**config.mk**
```make
export PLATFORM = asap7
export DESIGN_NAME = usbt_parse_fifo_drain_ctrl
export DESIGN_NICKNAME = d
export VERILOG_FILES = /design/src/rtl/usbt_parse_fifo_drain_ctrl.sv
export SDC_FILE = /design/constraint.sdc
export NUM_CORES = 1
export LEC_CHECK = 0
export ABC_AREA = 0
export BUFFER_PORTS_ARGS = -buffer_cell BUFx2_ASAP7_75t_R
export CAP_MARGIN = 20
export CORE_ASPECT_RATIO = 1.1
export CORE_UTILIZATION = 45
export CORNER = TC
export DETAILED_ROUTE_END_ITERATION = 8
export PLACE_DENSITY_LB_ADDON = 0.15
export SETUP_SLACK_MARGIN = 40.0
export SYNTH_ARGS = -nofsm -noshare
export SYNTH_HDL_FRONTEND = slang
export SYNTH_SLANG_ARGS = --single-unit
```
**constraint.sdc**
```tcl
# times in ps, capacitances in fF
create_clock -name clk -period 410 [get_ports clk]
set_clock_uncertainty 10 [all_clocks]
set_input_delay 61.5 -clock clk [delete_from_list [all_inputs] [get_ports clk]]
set_output_delay 61.5 -clock clk [all_outputs]
set_load 3 [all_outputs]
```
**src/rtl/usbt_parse_fifo_drain_ctrl.sv**
```systemverilog
// Read-side drain sequencer for the main-parse FIFO: starts packet drains and streams entries out.
// Optional partial-packet timeout trigger is built when USBT_DRAIN_TIMEOUT_EN is defined.
module usbt_parse_fifo_drain_ctrl #(
  parameter int DATA_WIDTH     = 32,
  parameter int COD_ENDP_WIDTH = 6,
  parameter int RAM_ADDR_WIDTH = 8,
  parameter int PKT_CNT_WIDTH  = 8,
  parameter int TIMEOUT_WIDTH  = 16
) (
  input  logic                      clk,
  input  logic                      reset_n,
  input  logic                      enable,
  input  logic [RAM_ADDR_WIDTH:0]   cut_through_th,
  input  logic [TIMEOUT_WIDTH-1:0]  timeout_value,
  input  logic                      wr_eop,
  input  logic                      fifo_read_ready,
  input  logic [RAM_ADDR_WIDTH:0]   fifo_read_used,
  input  logic                      fifo_eop,
  input  logic                      fifo_error,
  input  logic                      fifo_entry_type,
  input  logic [1:0]                fifo_d_width,
  input  logic [COD_ENDP_WIDTH-1:0] fifo_endp_entry,
  input  logic [DATA_WIDTH-1:0]     fifo_data,
  output logic                      fifo_read_command,
  input  logic                      dn_ready,
  output logic                      dn_valid,
  output logic                      dn_sop,
  output logic                      dn_eop,
  output logic                      dn_error,
  output logic                      dn_entry_type,
  output logic [1:0]                dn_d_width,
  output logic [COD_ENDP_WIDTH-1:0] dn_endp,
  output logic [DATA_WIDTH-1:0]     dn_data,
  output logic [PKT_CNT_WIDTH-1:0]  pkt_pending,
  output logic [PKT_CNT_WIDTH-1:0]  drained_pkt_cnt,
  output logic                      timeout_flag,
  output logic                      cnt_err,
  input  logic                      err_clr
);

  typedef enum logic [0:0] {IDLE = 1'b0, STREAM = 1'b1} state_e;

  localparam logic [PKT_CNT_WIDTH-1:0]  PKT_ZERO = {PKT_CNT_WIDTH{1'b0}};
  localparam logic [PKT_CNT_WIDTH-1:0]  PKT_ONES = {PKT_CNT_WIDTH{1'b1}};
  localparam logic [PKT_CNT_WIDTH-1:0]  PKT_ONE  = {{(PKT_CNT_WIDTH-1){1'b0}}, 1'b1};
  localparam logic [RAM_ADDR_WIDTH:0]   TH_ZERO  = {(RAM_ADDR_WIDTH+1){1'b0}};

  state_e                      state_q, state_d;
  logic                        sop_pend_q, sop_pend_d;
  logic                        dn_valid_q, dn_valid_d;
  logic                        dn_sop_q, dn_sop_d;
  logic                        dn_eop_q, dn_eop_d;
  logic                        dn_error_q, dn_error_d;
  logic                        dn_entry_type_q, dn_entry_type_d;
  logic [1:0]                  dn_d_width_q, dn_d_width_d;
  logic [COD_ENDP_WIDTH-1:0]   dn_endp_q, dn_endp_d;
  logic [DATA_WIDTH-1:0]       dn_data_q, dn_data_d;
  logic [PKT_CNT_WIDTH-1:0]    pkt_pending_q, pkt_pending_d;
  logic [PKT_CNT_WIDTH-1:0]    drained_q, drained_d;
  logic                        timeout_flag_q, timeout_flag_d;
  logic                        cnt_err_q, cnt_err_d;

  logic pop_s;
  logic eop_pop_s;
  logic th_trig_s;
  logic to_hit_s;
  logic go_s;

`ifdef USBT_DRAIN_TIMEOUT_EN
  localparam logic [TIMEOUT_WIDTH-1:0] TO_ZERO = {TIMEOUT_WIDTH{1'b0}};
  localparam logic [TIMEOUT_WIDTH-1:0] TO_ONES = {TIMEOUT_WIDTH{1'b1}};
  logic [TIMEOUT_WIDTH-1:0] to_cnt_q, to_cnt_d;
  logic                     to_run_s;

  // Idle-with-data cycle counter; hit fires on the timeout_value-th such cycle.
  always_comb begin
    to_run_s = (state_q == IDLE) && fifo_read_ready && (pkt_pending_q == PKT_ZERO);
    to_hit_s = 1'b0;
    to_cnt_d = TO_ZERO;
    if (to_run_s) begin
      to_hit_s = (timeout_value != TO_ZERO) &&
                 (({1'b0, to_cnt_q} + {{TIMEOUT_WIDTH{1'b0}}, 1'b1}) >= {1'b0, timeout_value});
      to_cnt_d = (to_cnt_q == TO_ONES) ? to_cnt_q : (to_cnt_q + {{(TIMEOUT_WIDTH-1){1'b0}}, 1'b1});
    end else begin
      to_hit_s = 1'b0;
      to_cnt_d = TO_ZERO;
    end
  end

  // Timeout counter register.
  always_ff @(posedge clk) begin
    if (!reset_n) begin
      to_cnt_q <= TO_ZERO;
    end else begin
      to_cnt_q <= to_cnt_d;
    end
  end

  assign timeout_flag = timeout_flag_q;
`else
  logic unused_timeout_s;
  assign unused_timeout_s = ^timeout_value;
  assign to_hit_s         = 1'b0;
  assign timeout_flag     = 1'b0;
`endif

  // Pop qualification and drain-start decision; gated so nothing pops while in reset.
  always_comb begin
    pop_s     = reset_n && fifo_read_ready && (state_q == STREAM) && (!dn_valid_q || dn_ready);
    eop_pop_s = pop_s && fifo_eop;
    th_trig_s = (cut_through_th != TH_ZERO) && (fifo_read_used >= cut_through_th);
    go_s      = (state_q == IDLE) && enable && fifo_read_ready &&
                ((pkt_pending_q != PKT_ZERO) || th_trig_s || to_hit_s);
  end

  assign fifo_read_command = pop_s;

  // Next-state logic for FSM, output beat, counters and sticky flags.
  always_comb begin
    state_d         = state_q;
    sop_pend_d      = sop_pend_q;
    dn_valid_d      = dn_valid_q;
    dn_sop_d        = dn_sop_q;
    dn_eop_d        = dn_eop_q;
    dn_error_d      = dn_error_q;
    dn_entry_type_d = dn_entry_type_q;
    dn_d_width_d    = dn_d_width_q;
    dn_endp_d       = dn_endp_q;
    dn_data_d       = dn_data_q;
    pkt_pending_d   = pkt_pending_q;
    drained_d       = drained_q;
    timeout_flag_d  = timeout_flag_q;
    cnt_err_d       = cnt_err_q;

    case (state_q)
      IDLE: begin
        if (go_s) begin
          state_d    = STREAM;
          sop_pend_d = 1'b1;
        end else begin
          state_d    = IDLE;
        end
      end
      STREAM: begin
        if (eop_pop_s) begin
          state_d = IDLE;
        end else begin
          state_d = STREAM;
        end
      end
      default: begin
        state_d = IDLE;
      end
    endcase

    if (pop_s) begin
      dn_valid_d      = 1'b1;
      dn_sop_d        = sop_pend_q;
      dn_eop_d        = fifo_eop;
      dn_error_d      = fifo_error;
      dn_entry_type_d = fifo_entry_type;
      dn_d_width_d    = fifo_d_width;
      dn_endp_d       = fifo_endp_entry;
      dn_data_d       = fifo_data;
      sop_pend_d      = 1'b0;
    end else if (dn_ready) begin
      dn_valid_d = 1'b0;
    end else begin
      dn_valid_d = dn_valid_q;
    end

    // A simultaneous commit and drain of an EOP cancel out.
    if (wr_eop && !eop_pop_s) begin
      if (pkt_pending_q == PKT_ONES) begin
        cnt_err_d = 1'b1;
      end else begin
        pkt_pending_d = pkt_pending_q + PKT_ONE;
      end
    end else if (eop_pop_s && !wr_eop) begin
      if (pkt_pending_q == PKT_ZERO) begin
        cnt_err_d = 1'b1;
      end else begin
        pkt_pending_d = pkt_pending_q - PKT_ONE;
      end
    end else begin
      pkt_pending_d = pkt_pending_q;
    end

    if (eop_pop_s) begin
      drained_d = drained_q + PKT_ONE;
    end else begin
      drained_d = drained_q;
    end

    if (go_s && to_hit_s) begin
      timeout_flag_d = 1'b1;
    end else begin
      timeout_flag_d = timeout_flag_q;
    end

    if (err_clr) begin
      timeout_flag_d = 1'b0;
      cnt_err_d      = 1'b0;
    end else begin
      cnt_err_d      = cnt_err_d;
    end
  end

  // State and output registers.
  always_ff @(posedge clk) begin
    if (!reset_n) begin
      state_q         <= IDLE;
      sop_pend_q      <= 1'b0;
      dn_valid_q      <= 1'b0;
      dn_sop_q        <= 1'b0;
      dn_eop_q        <= 1'b0;
      dn_error_q      <= 1'b0;
      dn_entry_type_q <= 1'b0;
      dn_d_width_q    <= 2'b00;
      dn_endp_q       <= {COD_ENDP_WIDTH{1'b0}};
      dn_data_q       <= {DATA_WIDTH{1'b0}};
      pkt_pending_q   <= PKT_ZERO;
      drained_q       <= PKT_ZERO;
      timeout_flag_q  <= 1'b0;
      cnt_err_q       <= 1'b0;
    end else begin
      state_q         <= state_d;
      sop_pend_q      <= sop_pend_d;
      dn_valid_q      <= dn_valid_d;
      dn_sop_q        <= dn_sop_d;
      dn_eop_q        <= dn_eop_d;
      dn_error_q      <= dn_error_d;
      dn_entry_type_q <= dn_entry_type_d;
      dn_d_width_q    <= dn_d_width_d;
      dn_endp_q       <= dn_endp_d;
      dn_data_q       <= dn_data_d;
      pkt_pending_q   <= pkt_pending_d;
      drained_q       <= drained_d;
      timeout_flag_q  <= timeout_flag_d;
      cnt_err_q       <= cnt_err_d;
    end
  end

  assign dn_valid        = dn_valid_q;
  assign dn_sop          = dn_sop_q;
  assign dn_eop          = dn_eop_q;
  assign dn_error        = dn_error_q;
  assign dn_entry_type   = dn_entry_type_q;
  assign dn_d_width      = dn_d_width_q;
  assign dn_endp         = dn_endp_q;
  assign dn_data         = dn_data_q;
  assign pkt_pending     = pkt_pending_q;
  assign drained_pkt_cnt = drained_q;
  assign cnt_err         = cnt_err_q;

endmodule

```
### Word-level counts from Yosys, hierarchy flattened

Index checks and enable logic that the tools add are counted.

| operators by class | value |
|---|---|
| shift operators | 0 |
| $mul | 0 |
| bitwise operators | 2 |
| add/subtract/negate cells | 3 |
| reduce and logical (&&, ||, !) cells | 26 |
| div/mod/pow operators | 0 |
| equal/unequal tests | 4 |
| $lt $le $gt $ge | 1 |
| multiplexer cells | 13 |

Operators with widths:

| kind | count |
|---|---|
| 8-bit two-way mux | 4 |
| 8-bit by 1-bit adder with 8-bit output, second input constant | 2 |
| 1-bit logical AND | 10 |
| 9-bit greater-or-equal comparator | 1 |
| 9-bit nonzero test | 1 |
| 8-bit == test, second input constant | 1 |
| 8-bit zero test | 1 |
| 1-bit two-way mux | 8 |
| 8-bit nonzero test | 1 |
| 8-bit by 1-bit subtractor with 8-bit output, second input constant | 1 |
| 3-bit AND reduction | 2 |
| 2-bit nonzero test | 3 |
| 2-bit inequality test, second input constant | 2 |
| 2-bit OR reduction | 2 |
| 1-bit zero test | 3 |
| 1-bit logical OR | 2 |
| 2-bit by 1-bit inequality test with 1-bit output, second input constant | 1 |
| 1-bit inverter | 2 |
| 1-bit one-hot mux with 2 select lines | 1 |
| 2-bit AND reduction | 1 |

| word-level totals | value |
|---|---|
| latch bits | 0 |
| RAM bits | 0 |
| input bits | 84 |
| word-level logic and storage cells | 62 |
| ROM bits | 0 |
| memories kept | 0 |
| output and inout bits | 64 |
| flip-flop bits (word level) | 64 |

### Logic depth before layout (Yosys ltp)

| depth | value |
|---|---|
| depth after elaboration | 8 |
| gate-level depth with buffers | 12 |
| mapped depth without buffers | 10 |

### Worst setup path after synthesis

No wires, ideal clock.

| timing | value |
|---|---|
| kind | input port to flip-flop |
| from | in fifo_read_ready |
| to | reg pkt_pending_q[6], in the netlist pkt_pending[6] |
| library setup time | 17.3 ps |
| path slack | 1.3 ps |
| required time | 382.7 ps |
| stages | 12 |
| arrival | 381.4 ps |
| buffers on the path | 2 |
| cell sequence | OA211x2 BUFx3 AO31x2 BUFx3 INVx1 FAx1 INVx1 OR3x1 OR4x1 AO21x1 XNOR2x2 AND2x2 |

| between the ends | value |
|---|---|
| longest elaborated chain between the ends | 8 |
| elaborated cells on any way between the ends | 12 |
| classes of those cells | 2 x eq/ne; 1 x mux; 9 x reduce/logical |

Ends and longest elaborated chain:

| element | line | text |
|---|---|---|
| start, declared | 16 | `input logic fifo_read_ready,` |
| 1-bit logical AND * (3 in a row) | 109 | `pop_s = reset_n && fifo_read_ready && (state_q == STREAM) && (!dn_valid_q \|\| dn_ready);` |
| 1-bit logical AND * | 110 | `eop_pop_s = pop_s && fifo_eop;` |
| 1-bit zero test | 173 | `if (wr_eop && !eop_pop_s) begin` |
| 1-bit logical AND | 173 |  |
| 2-bit inequality test (no source line) or 2-bit nonzero test (tied branches) | - |  |
| 3-bit AND reduction (no source line) | - |  |
| end signal, assigned | 237 | `pkt_pending_q <= pkt_pending_d;` |
| end, declared | 58 | `logic [PKT_CNT_WIDTH-1:0] pkt_pending_q, pkt_pending_d;` |

Every way passes the cells marked *; elsewhere a longest branch is shown, timed or not.
A chain may end at the register's enable or synchronous reset.

### Final worst setup path

| timing | value |
|---|---|
| from | reg dn_valid_q, in the netlist dn_valid |
| to | out fifo_read_command |

| between the ends | value |
|---|---|
| longest elaborated chain between the ends | 3 |

Ends and longest elaborated chain:

| element | line | text |
|---|---|---|
| start, declared | 50 | `logic dn_valid_q, dn_valid_d;` |
| start signal, assigned | 229 | `dn_valid_q <= dn_valid_d;` |
| 1-bit zero test | 109 |  |
| 1-bit logical OR | 109 |  |
| 1-bit logical AND | 109 |  |
| end, declared | 24 | `output logic fifo_read_command,` |

No other way between the ends.

==> impl_results.md <==
* Cells after DPL at 550
* Clk slew on worst S/H paths at 28 ps
* Initial Util at 0.462
* Crit path DAT at 289 ps
* Root Buffer: BUFx2
* Clk Latency, worst-skew pair at 60 ps
* H-tree levels at 3
* Largest family of logic cells by synthesized area: compound AO/OA/AOI/OAI gates
* Post-DP HPWL at 694 µm
* TritonCTS Buffers at 9
* Xor-xnor portion of the synthesized cell area at 0.0433
* Cells after Synth at 364
* Clock power share at 0.238
* Post-route ant nets at 0
* Combinational Power Share at 0.268
* Cell Pwr Density at 7620 mW/mm²
* Setup TNS at 0 ps
* Max-Cap Viols at 0
* Crit. End Element: output port
* Worst Max-Slew Pin Slew at 129 ps
* Synth cell types at 34
* Net Sw Frac at 0.291
* Post-route clock period utilization at 0.879
* First-pass GRT wire length at 1540 µm
* Drt initial violations at 78
* Adder and majority cell fraction of the synthesized area at 0.00748
* Synthesized cell area at 44.8 µm²
* Ratio of cells with drive above 1 in the final layout at 0.472
* Status: finished, final reports clean
* Vias at 3523
* Fin. max-slew vios at 0
* Sw power at 0.126 mW
* Async S/R FF share, synth at 0
* Max frequency at 2780 MHz
* Die Y at 12.5 µm
* Global placement routability congestion at 0.513
* # nets final at 571
* Compound-Gate Fraction of Synth Area at 0.274
* CTS tree: done
* Pint at 0.305 mW
* Unrepaired setup endpoints after global routing: true
* Most frequent cell after synthesis: INVx1
* Post-Syn Nets at 449
* Detailed Routing Iterations Pass 1 at 4
* Setup crit start kind: register
* Post-Route WL at 959 µm
* Largest net degree at the start of global routing at 66
* Vias in the first global route at 3496
* Critical path fanouts, max at 44
* Simple-gate portion of the synthesized area at 0.137
* P_leak at 53.6 nW
* WL/cell at 1.70 µm
* CP required at 339 ps
* Hold buffers post-CTS at 0
* Most common library cells after synthesis: 81 x INVx1, 64 x DFFHQNx1, 51 x AO21x1, 48 x OA211x2, 21 x BUFx2
* Die X-Extent at 11.5 µm
* Tot GR Track Use at 0.0823
* Largest cells by area after synthesis: DFFHQNx1 42%, OA211x2 12%, AO21x1 10%, INVx1 7.9%, XNOR2x2 3.9%
* Worst Path Class, Setup: register to output port
* Syn Area/Cell at 0.123 µm²
* Final hold violation count at 0
* VDD IR-drop max at 2280 µV
* Synth top area share at 0.417
* Seq/Total Area, Yosys at 0.417
* IO Pins at 148
* Gr ovfl total at 0
* Tmin final at 360 ps
* HP Class: input port to register
* Finish-stage setup viols at 0
* Area leader, netlist: DFFHQNx1
* Slew Limit Headroom at 0.596
* Minimum hold slack at 16.4 ps
* DRC at 0
* Total clock sinks at 64
* #FFs+latches synth at 64
* Core area at 97.0 µm²
* Finished Layout Cells at 565
* Maximum clock insertion buffer count at 2
* Area Growth Syn to Fin at 26.2%
* N_diodes at 0
* Synth warn at 1
* Top_reg_cell synth: DFFHQNx1
* # port buffers at 130
* Site Rows at 38
* Sequential share of power at 0.494
* Fin util at 0.583
* Drt via density at 6.24
* Die area at 143 µm²
## registers in the layout (all words and copies together), names as in the netlist
register	cells
dn_error	1
drained_pkt_cnt	8
cnt_err	1
dn_valid	1
dn_eop	1
dn_entry_type	1
dn_sop	1
state_q	1
pkt_pending	8
dn_data	32
dn_endp	6
dn_d_width	2
sop_pend_q	1
## area by class of cell
cell class / count / area [µm²]
fill: 599 / 40.4
tap: 76 / 2.22
tie: 1 / 0.0437
clock buffer: 14 / 1.20
inverter: 81 / 3.59
multi-input combinational: 193 / 20.7
timing repair buffer: 136 / 10.1
sequential: 64 / 18.7
## metrics by stage
stage          cell area (µm²)  setup slack, ps  total power, mW
3_5_place_dp              55.2             31.6            0.336
4_1_cts                   56.4             47.6            0.434
3_3_place_gp              55.2             31.8            0.336
5_1_grt                   56.5             33.7            0.447
2_1_floorplan             45.0             23.1            0.308
6_report                  56.5             49.7            0.431
## logic make-up after synthesis
logic type               Yosys count
other                              1
AO/OA/AOI/OAI                    115
AND/OR/NAND/NOR                   64
flip-flops                        64
buffers and inverters            106
adder cells (fa/ha/maj)            2
XOR/XNOR                          12
## path summary, 6_finish.rpt
path,from,to,depth (start not counted),slack (ps)
max,dn_valid,fifo_read_command,5,50
min,fifo_eop,dn_eop,2,16
max reg2reg,dn_valid,pkt_pending[6],10,55
min reg2reg,drained_pkt_cnt[6],drained_pkt_cnt[6],2,59
## power groups by stage
stage          Clock [mW]  Sequential [mW]  Combinational, mW
2_1_floorplan           0            0.219             0.0891
6_report            0.103            0.213              0.116
4_1_cts             0.105            0.213              0.116
3_5_place_dp            0            0.221              0.115
5_1_grt             0.111            0.214              0.122
3_3_place_gp            0            0.221              0.115
## routing by layer
| layer | wire (µm) | track usage | vias up | part of all wire |
|---|---|---|---|---|
| M1 | - | - | 1455 | - |
| M6 | 0 | 0 | 0 | 0 |
| M5 | 77 | 0.0442 | 0 | 0.080 |
| M2 | 369 | 0.177 | 1779 | 0.38 |
| M4 | 81 | 0.0331 | 86 | 0.084 |
| M3 | 430 | 0.152 | 203 | 0.45 |
| M7 | 0 | 0 | - | 0 |
## placed cells by master (no fill, tap or decap), types with 2 or more instances in the layout
cell type	count
BUFx2	142
INVx1	80
DFFHQNx1	64
AO21x1	51
OA211x2	48
NAND2x1	13
XNOR2x2	11
AND2x2	10
OR3x1	9
AND3x1	9
OR4x1	7
OAI21x1	5
BUFx3	4
AND4x1	3
NAND3x1	2
AND5x1	2
NOR2x1	2
OR5x1	2
OR2x2	2
OA21x2	2
AO32x1	2
BUFx4f	2
## worst max-delay path: stages (launching register included)
cell,delay (ps)
DFFHQNx1,63
OA211x2,40
BUFx4f,37
NAND2x2,28
INVx1,15
BUFx2,27
## timing repair
item / 4_1_cts / 5_1_grt
pin swaps: 0 / 0
endpoints found under the setup margin: 1 / 2
setup buffers: 0 / 1
resized for setup: 2 / 1
Note: power is estimated with default switching activity, not from simulation.
